<file path="src/rtl/pc_sequencer_if.sv">
// pc_sequencer_if: groups the fetch/execute handshake and the PC datapath
// signals of the PC sequencer.
//   master : the surrounding CPU side (drives start, pc_cur, imem_ack,
//            exec_done, branch/jump requests, halt_instr)
//   slave  : the sequencer (drives pc_next, pc_hold, imem_req, ir_we,
//            state, busy, trap)
interface pc_sequencer_if;
  logic        start;
  logic [31:0] pc_cur;
  logic        imem_ack;
  logic        exec_done;
  logic        br_taken;
  logic [31:0] br_offset;
  logic        jmp;
  logic [25:0] jmp_target;
  logic        jr;
  logic [31:0] jr_addr;
  logic        halt_instr;
  logic [31:0] pc_next;
  logic        pc_hold;
  logic        imem_req;
  logic        ir_we;
  logic [2:0]  state;
  logic        busy;
  logic        trap;

  modport master (
    output start, pc_cur, imem_ack, exec_done, br_taken, br_offset,
           jmp, jmp_target, jr, jr_addr, halt_instr,
    input  pc_next, pc_hold, imem_req, ir_we, state, busy, trap
  );

  modport slave (
    input  start, pc_cur, imem_ack, exec_done, br_taken, br_offset,
           jmp, jmp_target, jr, jr_addr, halt_instr,
    output pc_next, pc_hold, imem_req, ir_we, state, busy, trap
  );
endinterface

</file>
<file path="src/rtl/pc_sequencer.sv">
// pc_sequencer: instruction sequencing FSM (IDLE/FETCH/EXEC/UPDATE/HALTED)
// that computes the next PC and controls the PC register load.
//   clk  : clock, rising edge
//   rst  : synchronous, active-high reset
//   bus  : pc_sequencer_if.slave
//          in : start, pc_cur, imem_ack, exec_done, br_taken/br_offset,
//               jmp/jmp_target, jr/jr_addr, halt_instr
//          out: pc_next (registered), pc_hold, imem_req, ir_we, state,
//               busy, trap
// Optional feature: define PC_ALIGN_TRAP_EN to redirect a misaligned
// target to TRAP_VEC and pulse trap during UPDATE. Without it the low two
// target bits are cleared and trap is tied low.
module pc_sequencer #(
  parameter logic [31:0] TRAP_VEC = 32'h0000_0080
) (
  input logic         clk,
  input logic         rst,
  pc_sequencer_if.slave bus
);

  typedef enum logic [2:0] {
    IDLE   = 3'd0,
    FETCH  = 3'd1,
    EXEC   = 3'd2,
    UPDATE = 3'd3,
    HALTED = 3'd4
  } state_t;

  state_t             state_q;
  state_t             state_d;
  logic        [31:0] pc_next_p0;
  logic        [31:0] pc_plus4;
  logic signed [31:0] br_off_s;
  logic signed [31:0] br_sum;
  logic        [31:0] target;
  logic               load_pc;

  // Target after alignment handling: trap vector or low bits cleared.
  function automatic logic [31:0] align_target(input logic [31:0] t);
`ifdef PC_ALIGN_TRAP_EN
    return (t[1:0] != 2'b00) ? TRAP_VEC : t;
`else
    return {t[31:2], 2'b00};
`endif
  endfunction

  assign pc_plus4 = bus.pc_cur + 32'd4;
  assign br_off_s = signed'(bus.br_offset);
  assign br_sum   = signed'(pc_plus4) + (br_off_s <<< 2);

  // Highest priority request wins: jr, then jmp, then branch.
  always_comb begin
    target = pc_plus4;
    if (bus.jr)
      target = bus.jr_addr;
    else if (bus.jmp)
      target = {pc_plus4[31:28], bus.jmp_target, 2'b00};
    else if (bus.br_taken)
      target = br_sum;
  end

  assign load_pc = (state_q == EXEC) && bus.exec_done;

  always_comb begin
    state_d = state_q;
    case (state_q)
      IDLE:    if (bus.start) state_d = FETCH;
      FETCH:   if (bus.imem_ack) state_d = EXEC;
      EXEC:    if (bus.exec_done) state_d = bus.halt_instr ? HALTED : UPDATE;
      UPDATE:  state_d = FETCH;
      HALTED:  state_d = HALTED;
      default: state_d = IDLE;
    endcase
  end

  always_ff @(posedge clk) begin
    if (rst) state_q <= IDLE;
    else     state_q <= state_d;
  end

  // Stage p0: next PC captured on the completing EXEC edge, held afterwards.
  always_ff @(posedge clk) begin
    if (rst)          pc_next_p0 <= 32'd0;
    else if (load_pc) pc_next_p0 <= align_target(target);
  end

`ifdef PC_ALIGN_TRAP_EN
  logic trap_p0;

  always_ff @(posedge clk) begin
    if (rst)          trap_p0 <= 1'b0;
    else if (load_pc) trap_p0 <= (target[1:0] != 2'b00);
  end

  assign bus.trap = !rst && (state_q == UPDATE) && trap_p0;
`else
  assign bus.trap = 1'b0;
`endif

  // Reset is also applied to the outputs directly so that the reset view
  // is presented for the whole time rst is high, even mid-fetch.
  always_comb begin
    bus.pc_hold  = 1'b1;
    bus.imem_req = 1'b0;
    bus.busy     = 1'b0;
    if (!rst) begin
      case (state_q)
        FETCH:   begin bus.imem_req = 1'b1; bus.busy = 1'b1; end
        EXEC:    bus.busy = 1'b1;
        UPDATE:  begin bus.pc_hold = 1'b0; bus.busy = 1'b1; end
        default: ;
      endcase
    end
  end

  assign bus.ir_we   = bus.imem_req & bus.imem_ack;
  assign bus.state   = rst ? 3'd0 : 3'(state_q);
  assign bus.pc_next = rst ? 32'd0 : pc_next_p0;

endmodule

</file>
<file path="src/flat_wrapper.sv">
// flat-port wrapper written by rule: the top's interface ports become plain ports
module pc_sequencer_flat 
#(
  parameter logic [31:0] TRAP_VEC = 32'h0000_0080
)
  (clk, rst, bus_start, bus_pc_cur, bus_imem_ack, bus_exec_done, bus_br_taken, bus_br_offset, bus_jmp, bus_jmp_target, bus_jr, bus_jr_addr, bus_halt_instr, bus_pc_next, bus_pc_hold, bus_imem_req, bus_ir_we, bus_state, bus_busy, bus_trap);
  pc_sequencer_if bus_i ();
  input logic clk;
  input logic rst;
  input wire logic [$bits(bus_i.start)-1:0] bus_start;
  input wire logic [$bits(bus_i.pc_cur)-1:0] bus_pc_cur;
  input wire logic [$bits(bus_i.imem_ack)-1:0] bus_imem_ack;
  input wire logic [$bits(bus_i.exec_done)-1:0] bus_exec_done;
  input wire logic [$bits(bus_i.br_taken)-1:0] bus_br_taken;
  input wire logic [$bits(bus_i.br_offset)-1:0] bus_br_offset;
  input wire logic [$bits(bus_i.jmp)-1:0] bus_jmp;
  input wire logic [$bits(bus_i.jmp_target)-1:0] bus_jmp_target;
  input wire logic [$bits(bus_i.jr)-1:0] bus_jr;
  input wire logic [$bits(bus_i.jr_addr)-1:0] bus_jr_addr;
  input wire logic [$bits(bus_i.halt_instr)-1:0] bus_halt_instr;
  output wire logic [$bits(bus_i.pc_next)-1:0] bus_pc_next;
  output wire logic [$bits(bus_i.pc_hold)-1:0] bus_pc_hold;
  output wire logic [$bits(bus_i.imem_req)-1:0] bus_imem_req;
  output wire logic [$bits(bus_i.ir_we)-1:0] bus_ir_we;
  output wire logic [$bits(bus_i.state)-1:0] bus_state;
  output wire logic [$bits(bus_i.busy)-1:0] bus_busy;
  output wire logic [$bits(bus_i.trap)-1:0] bus_trap;
  assign bus_i.start = bus_start;
  assign bus_i.pc_cur = bus_pc_cur;
  assign bus_i.imem_ack = bus_imem_ack;
  assign bus_i.exec_done = bus_exec_done;
  assign bus_i.br_taken = bus_br_taken;
  assign bus_i.br_offset = bus_br_offset;
  assign bus_i.jmp = bus_jmp;
  assign bus_i.jmp_target = bus_jmp_target;
  assign bus_i.jr = bus_jr;
  assign bus_i.jr_addr = bus_jr_addr;
  assign bus_i.halt_instr = bus_halt_instr;
  assign bus_pc_next = bus_i.pc_next;
  assign bus_pc_hold = bus_i.pc_hold;
  assign bus_imem_req = bus_i.imem_req;
  assign bus_ir_we = bus_i.ir_we;
  assign bus_state = bus_i.state;
  assign bus_busy = bus_i.busy;
  assign bus_trap = bus_i.trap;
  pc_sequencer #(.TRAP_VEC(TRAP_VEC)) u_core (.clk(clk), .rst(rst), .bus(bus_i));
endmodule
</file>
<file path="config.mk">
export PLATFORM = ihp-sg13g2
export DESIGN_NAME = pc_sequencer_flat
export DESIGN_NICKNAME = d
export VERILOG_FILES = /design/src/rtl/pc_sequencer_if.sv /design/src/rtl/pc_sequencer.sv /design/src/flat_wrapper.sv
export SDC_FILE = /design/constraint.sdc
export NUM_CORES = 1
export LEC_CHECK = 0
export BUFFER_PORTS_ARGS = -buffer_cell sg13g2_buf_2
export CAP_MARGIN = 20
export CORE_ASPECT_RATIO = 1.1
export CORE_MARGIN = 24
export CORE_UTILIZATION = 55
export CTS_CLUSTER_DIAMETER = 150
export DETAILED_ROUTE_END_ITERATION = 8
export MAX_ROUTING_LAYER = Metal4
export PLACE_DENSITY = 0.77
export SETUP_SLACK_MARGIN = 0.1
export SLEW_MARGIN = 20
export SYNTH_ARGS = -nofsm -noshare
export SYNTH_HDL_FRONTEND = slang
export SYNTH_SLANG_ARGS = --single-unit
</file>
<file path="constraint.sdc">
create_clock -name clk -period 8.1 [get_ports clk]
set_input_delay 0.405 -clock clk [delete_from_list [all_inputs] [get_ports clk]]
set_output_delay 0.405 -clock clk [all_outputs]
set_load 0.02 [all_outputs]
</file>
-- After elaboration in Yosys (flattened, before gate mapping)
Cells that the tools add are included.
- eq/ne operators: 7
- $add $sub $neg: 2
- bitwise logic cells: 1
- reductions and logical operators: 4
- muxes and demuxes: 16
- operators with widths (operator ; number):
    $mux W32 ; 4
    $add A32 B3 Y32 const B ; 1
    $add A32 B32 Y32 ; 1
    $mux W3 ; 5
    $pmux W3 S5 ; 1
    $eq A3 B2 Y1 const B ; 2
    $mux W1 ; 6
    $ne A2 B2 Y1 const B ; 3
    $eq A3 B1 Y1 const B ; 1
    $eq A3 B3 Y1 const B ; 1
    $logic_not A3 Y1 ; 1
    $reduce_and A3 Y1 ; 1
    $reduce_or A3 Y1 ; 1
    $and A1 B1 Y1 ; 1
    $logic_and A1 B1 Y1 ; 1
- word-level logic and storage cells: 32
- input port bits: 131
- flip-flop bits (word level): 33
- output and inout port bits: 40

-- Depth between registers and ports, before layout
Gate-level depths: netlist of the first run.
- word-level depth: 5
- mapped depth: 23

-- Least setup slack after synthesis of the first run
No wires, ideal clock.
- kind: input-to-reg
- from: in bus_pc_cur[9]
- to: reg u_core.pc_next_p0[30]
- path buffers: 4
- data required time: 7973 ps
- cell stages on the path: 20
- arrival time: 2755 ps
- library setup time: 127 ps
- path slack: 5218 ps
- cell sequence: buf_4 > nand4_1 > buf_2 > nor4_2 > xnor2_1 > xor2_1 > a21oi_1 > nand3_1 > o21ai_1 > o21ai_1 > buf_4 > a221oi_1 > buf_2 > a21oi_2 > o21ai_1 > a221oi_1 > or3_1 > a21o_1 > a21o_1 > o21ai_1
- word-level cells in the longest chain between the ends: 5
- ends and longest elaborated chain (what ; RTL line ; RTL):
    start: declaration ; flat_wrapper.sv:11 ; input wire logic [$bits(bus_i.pc_cur)-1:0] bus_pc_cur;
    $add A32 B3 Y32 * ; pc_sequencer.sv:47 ; assign pc_plus4 = bus.pc_cur + 32'd4;
    $add A32 B32 Y32 ; pc_sequencer.sv:49 ; assign br_sum = signed'(pc_plus4) + (br_off_s <<< 2);
    $mux W32 ; pc_sequencer.sv:58 ; else if (bus.br_taken)
    $mux W32 * ; pc_sequencer.sv:56 ; else if (bus.jmp)
    $mux W32 * ; pc_sequencer.sv:54 ; if (bus.jr)
    end signal: assignment ; pc_sequencer.sv:84 ; else if (load_pc) pc_next_p0 <= align_target(target);
    end: declaration ; pc_sequencer.sv:31 ; logic [31:0] pc_next_p0;
Every way passes the cells marked *; elsewhere a longest branch is shown, timed or not.
A chain may end at the register's enable or synchronous reset.

-- Worst setup path in the final report of the first run
- from: in bus_pc_cur[4]
- to: reg u_core.pc_next_p0[29]
Same word-level chain as after synthesis.

==> flow_metrics.env, run 1 <==
export IMPL_hp_class="flip-flop to flip-flop"
export IMPL_path_class="input pin to flip-flop"
export IMPL_finClkSkew_ns=0.004844
export IMPL_postSynthCellCount=986
export IMPL_htreeDepth=3
export IMPL_initial_core_util_pct=56.47
export IMPL_grt_setup_unrepaired="false"
export IMPL_fmax_mhz=264.5
export IMPL_end_kind="flip-flop"
export IMPL_drt_pre_antenna_iters=5
export IMPL_taps=0
export IMPL_drt_total_wl_um=26990
export IMPL_drive_gt1_share_pct=16.03
export IMPL_swShare_pct=29.21
export IMPL_synthFlopType="dfrbpq_1"
export IMPL_grt_use_total_pct=13.88
export IMPL_p_comb_share_pct=34.1
export IMPL_finalSetupViolations=0
export IMPL_grt_pass1_vias=6865
export IMPL_nFillCells=1149
export IMPL_ioPinCount=171
export IMPL_rr_worst_depth=8
export IMPL_die_area_um2=35460
export IMPL_worstMarginPinSlew_ns=0.5903
export IMPL_hold_viol=0
export IMPL_grt_max_degree=9
export IMPL_drv_fanout=0
export IMPL_gp_congestion=0.7361
export IMPL_ys_ff_latch=33
export IMPL_cts_setup_buffers=0
export IMPL_crit_required_ns=8.14
export IMPL_power_frac_seq_pct=41.4
export IMPL_cp_top_family="compound AO/OA/AOI/OAI gates"
export IMPL_cts_path_max_buffers=2
export IMPL_core_area_um2=19170
export IMPL_syn_to_final_growth_pct=14.10
export IMPL_critPathSlowestCell="nand4_1"
export IMPL_synth_avg_cell_area_um2=10.98
export IMPL_tns_ns=0
export IMPL_drv_cap=0
export IMPL_clk_latency_ns=0.17
export IMPL_crit_cells=17
export IMPL_slew_headroom_pct=76.46
export IMPL_die_h_um=195.1
export IMPL_ctsHoldBuffers=0
export IMPL_path_common_cell="o21ai_1"
export IMPL_regToRegStartpoint="u_core.state_q[1]$_SDFFE_PP0P_"
export IMPL_utilization_pct=64.43
export IMPL_grt_overflow_total=0
export IMPL_drc=0
export IMPL_clkPwrFrac_pct=24.6
export IMPL_nets=1286
export IMPL_drtIter0Drc=588
export IMPL_synth_top_area_cell="dfrbpq_1"
export IMPL_path_clk_slew_ns=0.03
export IMPL_slew_viol_final=0
export IMPL_viasPerCell=6.072
export IMPL_diodes=0
export IMPL_post_route_min_period_ns=3.781
export IMPL_row_count=38
export IMPL_p_sw_w=0.0001608
export IMPL_synth_yosys_seq_area_share_pct=14.94
export IMPL_antenna_left=0
export IMPL_regArea_um2=1617
export IMPL_ys_types=37
export IMPL_synth_top_area_share_pct=14.94
export IMPL_worst_hold_path_endpoint="u_core.pc_next_p0[13]$_SDFFE_PP0P_"
export IMPL_clkSinkCount=33
export IMPL_dp_hpwl_um=22810
export IMPL_status="complete, no violations"
export IMPL_reg2reg_to="u_core.pc_next_p0[31]$_SDFFE_PP0P_"
export IMPL_num_vias=7044
export IMPL_yosysWarnings=1
export IMPL_path_cells="buf_2 > nand4_1 > nor4_2 > xnor2_1 > xor2_1 > a21oi_1 > nand3_1 > o21ai_1 > o21ai_1 > a221oi_1 > a21oi_2 > o21ai_1 > o21ai_1 > and2_1 > nor4_2 > o21ai_1 > a21oi_1"
export IMPL_cts_made_buffers=9
export IMPL_holdWs_ns=0.2893
export IMPL_grt_pass1_wl_um=42910
export IMPL_detail_route_wl_per_cell_um=23.27
export IMPL_multi_input_area_um2=8041
export IMPL_hp_start="u_core.pc_next_p0[13]$_SDFFE_PP0P_"
export IMPL_power_leakage_nw=466.8
export IMPL_cp_num_buf_inv=1
export IMPL_min_path_cells=2
export IMPL_critPathArrivalTime_ns=3.83
export IMPL_die_w_um=181.8
export IMPL_netlist_area_um2=10820
export IMPL_p_int_w=0.0003892
export IMPL_ir_drop_mv=0.5708
export IMPL_root_buffer="buf_8"
export IMPL_start_kind="input pin"
export IMPL_fin_crit_sh_pct=46.68
export IMPL_portBuffers=161
export IMPL_antenna_found_initial=0
export IMPL_tritoncts="done"
export IMPL_cp_max_fo=8
export IMPL_power_per_cell_area_nw_per_um2=44.58
export IMPL_cts_resized=0
export IMPL_synthTopCellsByArea="dfrbpq_1 (15%), xnor2_1 (9.7%), o21ai_1 (9.1%)"
export IMPL_r2r_setup_slack_ns=6.53
export IMPL_slowest_delay_ns=0.51
sequential cells by signal (all words and copies together) (netlist names):
signal	flops
u_core.state_q	3
u_core.pc_next_p0	30
worst reg2reg max path, stage delays in order (launching register included):
cell and delay, ns:
dfrbpq_1 0.23, inv_1 0.11, nor2_1 0.12, nand3_1 0.21, nor2_1 0.36, nand2_1 0.19
a21oi_1 0.10, nand2_1 0.06, o21ai_1 0.08
per-stage QoR:
stage / instances / power (W) / cell area (um2) / setup WS [ns]
after floorplan: 1020 / 0.0003670 / 11070 / 5.218
after global placement: 1144 / 0.0004112 / 12100 / 4.218
after detailed placement: 1144 / 0.0004142 / 12100 / 4.170
after CTS: 1160 / 0.0005494 / 12350 / 4.350
after global routing: 1160 / 0.0005811 / 12350 / 3.942
final: 1160 / 0.0005505 / 12350 / 4.319
how the worst max path moves through the flow:
stage               slack, ns     startpoint                                 end
floorplan                5.22  bus_pc_cur[9]  u_core.pc_next_p0[30]$_SDFFE_PP0P_
global placement         4.22  bus_pc_cur[4]  u_core.pc_next_p0[30]$_SDFFE_PP0P_
detailed placement       4.17  bus_pc_cur[4]  u_core.pc_next_p0[29]$_SDFFE_PP0P_
CTS                      4.35  bus_pc_cur[4]  u_core.pc_next_p0[29]$_SDFFE_PP0P_
global route             3.94  bus_pc_cur[4]  u_core.pc_next_p0[29]$_SDFFE_PP0P_
finish                   4.32  bus_pc_cur[4]  u_core.pc_next_p0[29]$_SDFFE_PP0P_
power by group through the flow:
stage,registers (W),clock network [W],logic (W)
floorplan,0.000228,0,0.000138
global placement,0.000229,0,0.000182
detailed placement,0.000230,0,0.000185
CTS,0.000228,0.000136,0.000185
global route,0.000228,0.000145,0.000209
finish,0.000228,0.000135,0.000187
cell type report:
cell class | instances | area share [%]
tie cells | 36 | 2.116
clock inverters | 7 | 0.3086
inverters | 40 | 1.763
multi-input cells | 805 | 65.12
repair buffers | 230 | 15.88
clock buffers | 9 | 1.719
flip-flops and latches | 33 | 13.09
cells in the mapped netlist (all sizes together) (19+ instances only):
cell    count
nand2     128
o21ai     109
buf       106
a21oi     101
nor2       78
xnor2      72
nor2b      43
inv        40
dfrbpq     33
nor3       33
and2       27
nand3      27
a21o       25
a221oi     22
nand2b     20
nor4       19
cells by family (layout without fill, tap and decap cells):
| group | count (synthesis) | count (layout) | share of synthesized area (%) |
|---|---|---|---|
| simple gates | 433 | 433 | 35.66 |
| compound gates | 275 | 275 | 25.39 |
| buf+inv | 146 | 286 | 10.63 |
| xor+xnor | 90 | 90 | 12.07 |
| flops | 33 | 33 | 14.94 |
| mux | 7 | 7 | 1.174 |
| other cells | 2 | 36 | 0.1341 |
routing by layer:
| metal | vias to the layer above | global-route usage (%) | wire length (um) |
|---|---|---|---|
| Metal1 | 3682 | - | - |
| Metal2 | 3141 | 25.51 | 13780 |
| Metal3 | 221 | 15.63 | 12180 |
| Metal4 | 0 | 0 | 1039 |
| Metal5 | - | - | 0 |
cells in the final DEF, fill, tap and decap left out, drive strengths merged, types with 3 or more instances in the layout:
cell    Yosys  final
and4        5      5
tielo       1      3
mux2        7      7
nor3       33     33
dfrbpq     33     33
or3         8      8
a221oi     22     22
xor2       18     18
and2       27     27
nand3b      7      7
xnor2      72     72
nand3      27     27
nand4       8      8
nor2       78     78
and3       16     16
nor2b      43     43
buf       106    239
nor4       19     19
o21ai     109    109
or2        12     12
a21oi     101    101
nand2     128    128
a22oi      18     18
inv        40     47
nand2b     20     20
tiehi       1     33
a21o       25     25
Note: power is estimated with default switching activity, not from simulation.
==> run 2, diff against run 1 <==
==> constraint.sdc (replaced) <==
create_clock -name clk -period 3.54 [get_ports clk]
set_input_delay 0.177 -clock clk [delete_from_list [all_inputs] [get_ports clk]]
set_output_delay 0.177 -clock clk [all_outputs]
set_load 0.02 [all_outputs]
==> run 2 against run 1 <==
  * Core utilization is 0.30 points higher
  * Flip-flop and latch count stayed put
  * First-iteration DRC count is 16% lower
  * Clock skew is 0.0039 ns lower
  * Setup slack worse by 3.9 ns
  * Critical path depth is 3 higher
  * Hold slack worse by 0.069 ns
  * Register-to-register slack worse by 4.5 ns
  * Clock power is 120% higher
  * Total power is 130% higher
  * Die area stayed put
  * Combinational power is 130% higher
  * Critical endpoint unchanged
  * Highest routed layer unchanged
==> flow_metrics.env, run 2 (same netlist as run 1, synthesis figures left out) <==
export IMPL_reg_top3="u_core.pc_next_p0 x30, u_core.state_q x3"
export IMPL_hold_viol=0
export IMPL_drive_gt1_share_pct=15.92
export IMPL_htreeDepth=3
export IMPL_grt_pass1_wl_um=42060
export IMPL_cp_num_buf_inv=4
export IMPL_fmax_mhz=322.0
export IMPL_grt_overflow_total=0
export IMPL_finClkSkew_ns=0.0009789
export IMPL_root_buffer="buf_8"
export IMPL_cts_made_buffers=9
export IMPL_cp_max_fo=8
export IMPL_grt_setup_unrepaired="false"
export IMPL_end_kind="flip-flop"
export IMPL_viasPerCell=5.955
export IMPL_drc=0
export IMPL_tritoncts="done"
export IMPL_start_kind="input pin"
export IMPL_fin_crit_sh_pct=87.73
export IMPL_gp_congestion=0.7338
export IMPL_ir_drop_mv=2.450
export IMPL_power_frac_seq_pct=41.6
export IMPL_grt_max_degree=9
export IMPL_nets=1294
export IMPL_path_class="input pin to flip-flop"
export IMPL_utilization_pct=64.73
export IMPL_tns_ns=0
export IMPL_die_w_um=181.8
export IMPL_taps=0
export IMPL_ioPinCount=171
export IMPL_num_vias=6955
export IMPL_slowest_delay_ns=0.28
export IMPL_slew_headroom_pct=82.57
export IMPL_die_h_um=195.1
export IMPL_drt_total_wl_um=26490
export IMPL_power_leakage_nw=456.6
export IMPL_p_int_w=0.0008917
export IMPL_p_comb_share_pct=34.3
export IMPL_cp_top_family="compound AO/OA/AOI/OAI gates"
export IMPL_drv_cap=0
export IMPL_drtIter0Drc=491
export IMPL_ctsHoldBuffers=0
export IMPL_antenna_left=0
export IMPL_die_area_um2=35460
export IMPL_final_cell_mix="buf_2 (161), nand2_1 (125), o21ai_1 (109), a21oi_1 (99)"
export IMPL_r2r_setup_slack_ns=2.05
export IMPL_grt_use_total_pct=13.63
export IMPL_core_area_um2=19170
export IMPL_power_per_cell_area_nw_per_um2=100.8
export IMPL_crit_required_ns=3.58
export IMPL_path_cells="buf_2 > buf_1 > and4_1 > buf_1 > nand2_2 > a221oi_1 > a21oi_1 > or3_1 > a221oi_1 > o21ai_1 > o21ai_1 > a221oi_1 > buf_1 > o21ai_1 > a21oi_1 > o21ai_1 > nor3_1 > nor4_2 > o21ai_1 > a21oi_1"
export IMPL_clkSinkCount=33
export IMPL_clk_latency_ns=0.17
export IMPL_diodes=0
export IMPL_worstMarginPinSlew_ns=0.4369
export IMPL_critPathSlowestCell="a221oi_1"
export IMPL_detail_route_wl_per_cell_um=22.68
export IMPL_slew_viol_final=0
export IMPL_path_clk_slew_ns=0.03
export IMPL_status="complete, no violations"
export IMPL_syn_to_final_growth_pct=14.64
export IMPL_portBuffers=161
export IMPL_layout_commonest_cell="buf_2"
export IMPL_drt_pre_antenna_iters=4
export IMPL_p_sw_w=0.0003589
export IMPL_row_count=38
export IMPL_cts_resized=0
export IMPL_top_register="u_core.pc_next_p0"
export IMPL_post_route_min_period_ns=3.106
export IMPL_clkPwrFrac_pct=24.1
export IMPL_grt_pass1_vias=6834
export IMPL_path_common_cell="o21ai_1"
export IMPL_fin_total_pwr_w=0.001251
export IMPL_antenna_found_initial=0
export IMPL_critPathArrivalTime_ns=3.15
export IMPL_finalSetupViolations=0
export IMPL_cts_path_max_buffers=2
export IMPL_hp_class="input pin to flip-flop"
export IMPL_initial_core_util_pct=56.47
export IMPL_dp_hpwl_um=22840
export IMPL_drv_fanout=0
export IMPL_swShare_pct=28.69
export IMPL_largest_reg_flops=30
export IMPL_cts_setup_buffers=0
==> run 2: changes by cell type in the layout (fill, tap and decap cells not counted) <==
cell   change
buf_1      +8
==> run 2: final cells by class <==
class | instances | area (um2)
clock inverter | 7 | 38.10
timing repair buffer | 238 | 2019
inverter | 40 | 217.7
clock buffer | 9 | 212.3
tie | 36 | 261.3
multi-input combinational | 805 | 8041
sequential | 33 | 1617
fill | 1167 | 6760
==> run 2: worst reg2reg max path, stage by stage (launching register included) <==
cell and delay [ns]:
dfrbpq_1 0.22, inv_1 0.11, nor2_1 0.12, nand3_1 0.17, nor2_1 0.32, nand2_1 0.19
a21oi_1 0.10, nand2_1 0.06, o21ai_1 0.07
==> run 2: per-layer routing <==
| layer | up-vias | global-route usage (%) | routed length (um) |
|---|---|---|---|
| Metal1 | 3695 | - | - |
| Metal2 | 3093 | 24.80 | 13530 |
| Metal3 | 167 | 15.45 | 11970 |
| Metal4 | 0 | 0.09965 | 991 |
| Metal5 | - | - | 0 |
==> run 2: final timing paths <==
kind                                                         start                            endpoint  cells after the start
worst min register to register  u_core.pc_next_p0[17]$_SDFFE_PP0P_  u_core.pc_next_p0[17]$_SDFFE_PP0P_                      2
worst max-delay path                                 bus_pc_cur[2]  u_core.pc_next_p0[29]$_SDFFE_PP0P_                     20
worst min-delay path                               bus_jr_addr[18]  u_core.pc_next_p0[18]$_SDFFE_PP0P_                      3
worst max register to register      u_core.state_q[1]$_SDFFE_PP0P_  u_core.pc_next_p0[31]$_SDFFE_PP0P_                      8
==> run 2: power groups by stage <==
stage | Combinational (W) | Sequential (W) | Clock [W]
floorplan | 0.000317 | 0.000523 | 0
global placement | 0.000417 | 0.000525 | 0
detailed placement | 0.000424 | 0.000525 | 0
CTS | 0.000425 | 0.000521 | 0.000306
global route | 0.000479 | 0.000521 | 0.000323
finish | 0.000429 | 0.000521 | 0.000301
==> run 2: metrics by stage <==
| step | instances | hold slack, ns | area [um2] | worst slack [ns] |
|---|---|---|---|---|
| 2_1_floorplan | 1020 | 0.2711 | 11070 | 0.8856 |
| 3_3_place_gp | 1152 | 0.2811 | 12160 | 0.3827 |
| 3_5_place_dp | 1152 | 0.2861 | 12160 | 0.3055 |
| 4_1_cts | 1168 | 0.2123 | 12410 | 0.4678 |
| 5_1_grt | 1168 | 0.2285 | 12410 | 0.1980 |
| 6_report | 1168 | 0.2201 | 12410 | 0.4343 |
==> run 3, diff against run 2 <==
==> constraint.sdc (replaced) <==
create_clock -name clk -period 3 [get_ports clk]
set_input_delay 0.15 -clock clk [delete_from_list [all_inputs] [get_ports clk]]
set_output_delay 0.15 -clock clk [all_outputs]
set_load 0.02 [all_outputs]
==> run 3 against run 2 <==
  * Total power increased by 19%
  * Setup slack got worse by 0.10 ns
  * Via count increased by 2.5%
  * Core utilization increased by 1.4 points
  * Die area unchanged
  * First-iteration DRC count increased by 19%
  * Critical path type unchanged
  * Critical endpoint is now u_core.pc_next_p0[30]$_SDFFE_PP0P_
==> flow_metrics.env, run 3 (same netlist as run 1, synthesis figures left out) <==
export IMPL_row_count=38
export IMPL_metal2_length_um=14120
export IMPL_nFillCells=1124
export IMPL_gp_congestion=0.7363
export IMPL_cts_made_buffers=9
export IMPL_slowest_delay_ns=0.26
export IMPL_min_path_cells=3
export IMPL_grt_use_total_pct=13.82
export IMPL_holdWs_ns=0.2064
export IMPL_power_per_cell_area_nw_per_um2=117.8
export IMPL_antenna_left=0
export IMPL_core_area_um2=19170
export IMPL_dp_hpwl_um=23180
export IMPL_regToRegStartpoint="u_core.state_q[1]$_SDFFE_PP0P_"
export IMPL_ir_drop_mv=1.782
export IMPL_rr_worst_depth=8
export IMPL_path_common_cell="o21ai_1"
export IMPL_tritoncts="done"
export IMPL_worst_hold_path_endpoint="u_core.state_q[0]$_SDFFE_PP0P_"
export IMPL_drive_gt1_share_pct=16.26
export IMPL_ioPinCount=171
export IMPL_grt_setup_unrepaired="false"
export IMPL_drv_cap=0
export IMPL_ctsHoldBuffers=0
export IMPL_dr_wl_metal3_um=12070
export IMPL_tns_ns=0
export IMPL_initial_core_util_pct=56.47
export IMPL_drt_total_wl_um=27230
export IMPL_largest_reg_flops=30
export IMPL_die_w_um=181.8
export IMPL_final_cell_mix="buf_2 (165), nand2_1 (125), o21ai_1 (109), buf_1 (103), a21oi_1 (99)"
export IMPL_hp_class="input pin to flip-flop"
export IMPL_viasPerCell=5.947
export IMPL_taps=0
export IMPL_nets=1325
export IMPL_startpoint="bus_pc_cur[14]"
export IMPL_grt_pass1_wl_um=42590
export IMPL_worstMarginPinSlew_ns=0.4031
export IMPL_hp_start="bus_start"
export IMPL_clkSinkCount=33
export IMPL_clk_latency_ns=0.17
export IMPL_end_kind="flip-flop"
export IMPL_drtIter0Drc=586
export IMPL_num_vias=7130
export IMPL_status="complete, no violations"
export IMPL_finClkSkew_ns=0.002194
export IMPL_htreeDepth=3
export IMPL_grt_pass1_vias=6901
export IMPL_grt_overflow_total=0
export IMPL_grt_max_degree=9
export IMPL_die_area_um2=35460
export IMPL_detail_route_wl_per_cell_um=22.71
export IMPL_slew_viol_final=0
export IMPL_cp_max_fo=5
export IMPL_hold_viol=0
export IMPL_post_route_min_period_ns=2.668
export IMPL_drv_fanout=0
export IMPL_layout_commonest_cell="buf_2"
export IMPL_critPathArrivalTime_ns=2.71
export IMPL_root_buffer="buf_8"
export IMPL_power_leakage_nw=449.4
export IMPL_top_register="u_core.pc_next_p0"
export IMPL_crit_required_ns=3.04
export IMPL_start_kind="input pin"
export IMPL_fmax_mhz=374.8
export IMPL_antenna_found_initial=0
export IMPL_finalSetupViolations=0
export IMPL_reg2reg_to="u_core.pc_next_p0[31]$_SDFFE_PP0P_"
export IMPL_drt_pre_antenna_iters=4
export IMPL_slew_headroom_pct=83.93
export IMPL_path_cells="buf_2 > nand3_1 > nor4_2 > buf_1 > o21ai_1 > a221oi_1 > and2_1 > o21ai_1 > o21ai_1 > o21ai_1 > a221oi_1 > buf_2 > a21oi_2 > o21ai_1 > a221oi_1 > or3_1 > a21o_1 > a21o_1 > o21ai_1"
export IMPL_portBuffers=161
export IMPL_cts_path_max_buffers=2
export IMPL_fin_crit_sh_pct=88.94
export IMPL_diodes=0
export IMPL_r2r_setup_slack_ns=1.33
export IMPL_die_h_um=195.1
export IMPL_metal4WireLength_um=1036
export IMPL_reg_top3="u_core.pc_next_p0 x30, u_core.state_q x3"
export IMPL_path_class="input pin to flip-flop"
export IMPL_critPathSlowestCell="nand3_1"
export IMPL_drc=0
export IMPL_path_clk_slew_ns=0.03
export IMPL_syn_to_final_growth_pct=17.08
run 3: area by class of cell:
| cell class | count | area, um2 | area share, % |
|---|---|---|---|
| sequential | 33 | 1617 | 12.76 |
| clock inverter | 7 | 38.10 | 0.3007 |
| timing repair buffer | 269 | 2259 | 17.83 |
| inverter | 40 | 217.7 | 1.718 |
| multi-input combinational | 805 | 8067 | 63.66 |
| clock buffer | 9 | 212.3 | 1.675 |
| tie | 36 | 261.3 | 2.062 |
run 3: timing repair:
item	in CTS	in global routing
setup buffers	0	9
resized for setup	0	6
endpoints found under the setup margin	0	5
run 3: where the power goes:
group          switching [W]  internal (W)
combinational       0.000295      0.000221
sequential        0.00000451      0.000610
clock               0.000134      0.000227
total               0.000433       0.00106
run 3: worst max path at each step:
stage / endpoint / cells after the start / slack [ns]
detailed placement: u_core.pc_next_p0[30]$_SDFFE_PP0P_ / 19 / 0.12
global placement: u_core.pc_next_p0[30]$_SDFFE_PP0P_ / 19 / 0.16
global route: u_core.pc_next_p0[30]$_SDFFE_PP0P_ / 20 / 0.11
finish: u_core.pc_next_p0[30]$_SDFFE_PP0P_ / 19 / 0.33
CTS: u_core.pc_next_p0[30]$_SDFFE_PP0P_ / 19 / 0.29
floorplan: u_core.pc_next_p0[30]$_SDFFE_PP0P_ / 20 / 0.37
run 3: stage by stage:
stage	total power [W]	area, um2	util (%)	setup WS, ns	std cells
3_3_place_gp	0.001118	12330	64.30	0.1649	1174
5_1_grt	0.001576	12670	66.11	0.1121	1199
3_5_place_dp	0.001126	12330	64.30	0.1214	1174
6_report	0.001492	12670	66.11	0.3317	1199
2_1_floorplan	0.0009906	11070	-	0.3726	1020
4_1_cts	0.001487	12580	65.61	0.2895	1190
run 3: routing by layer:
layer / global-route usage [%] / vias up / part of all wire, %
Metal4: 0 / 0 / 3.8
Metal5: - / - / 0
Metal3: 15.49 / 192 / 44
Metal2: 25.49 / 3186 / 52
Metal1: - / 3752 / -
run 3: critical path: cells and delay by family:
| family | cells | cell delay [ns] |
|---|---|---|
| AOI/OAI and AO/OA | 12 | 1.38 |
| buffers and inverters | 3 | 0.37 |
| and+or+nand+nor | 4 | 0.83 |
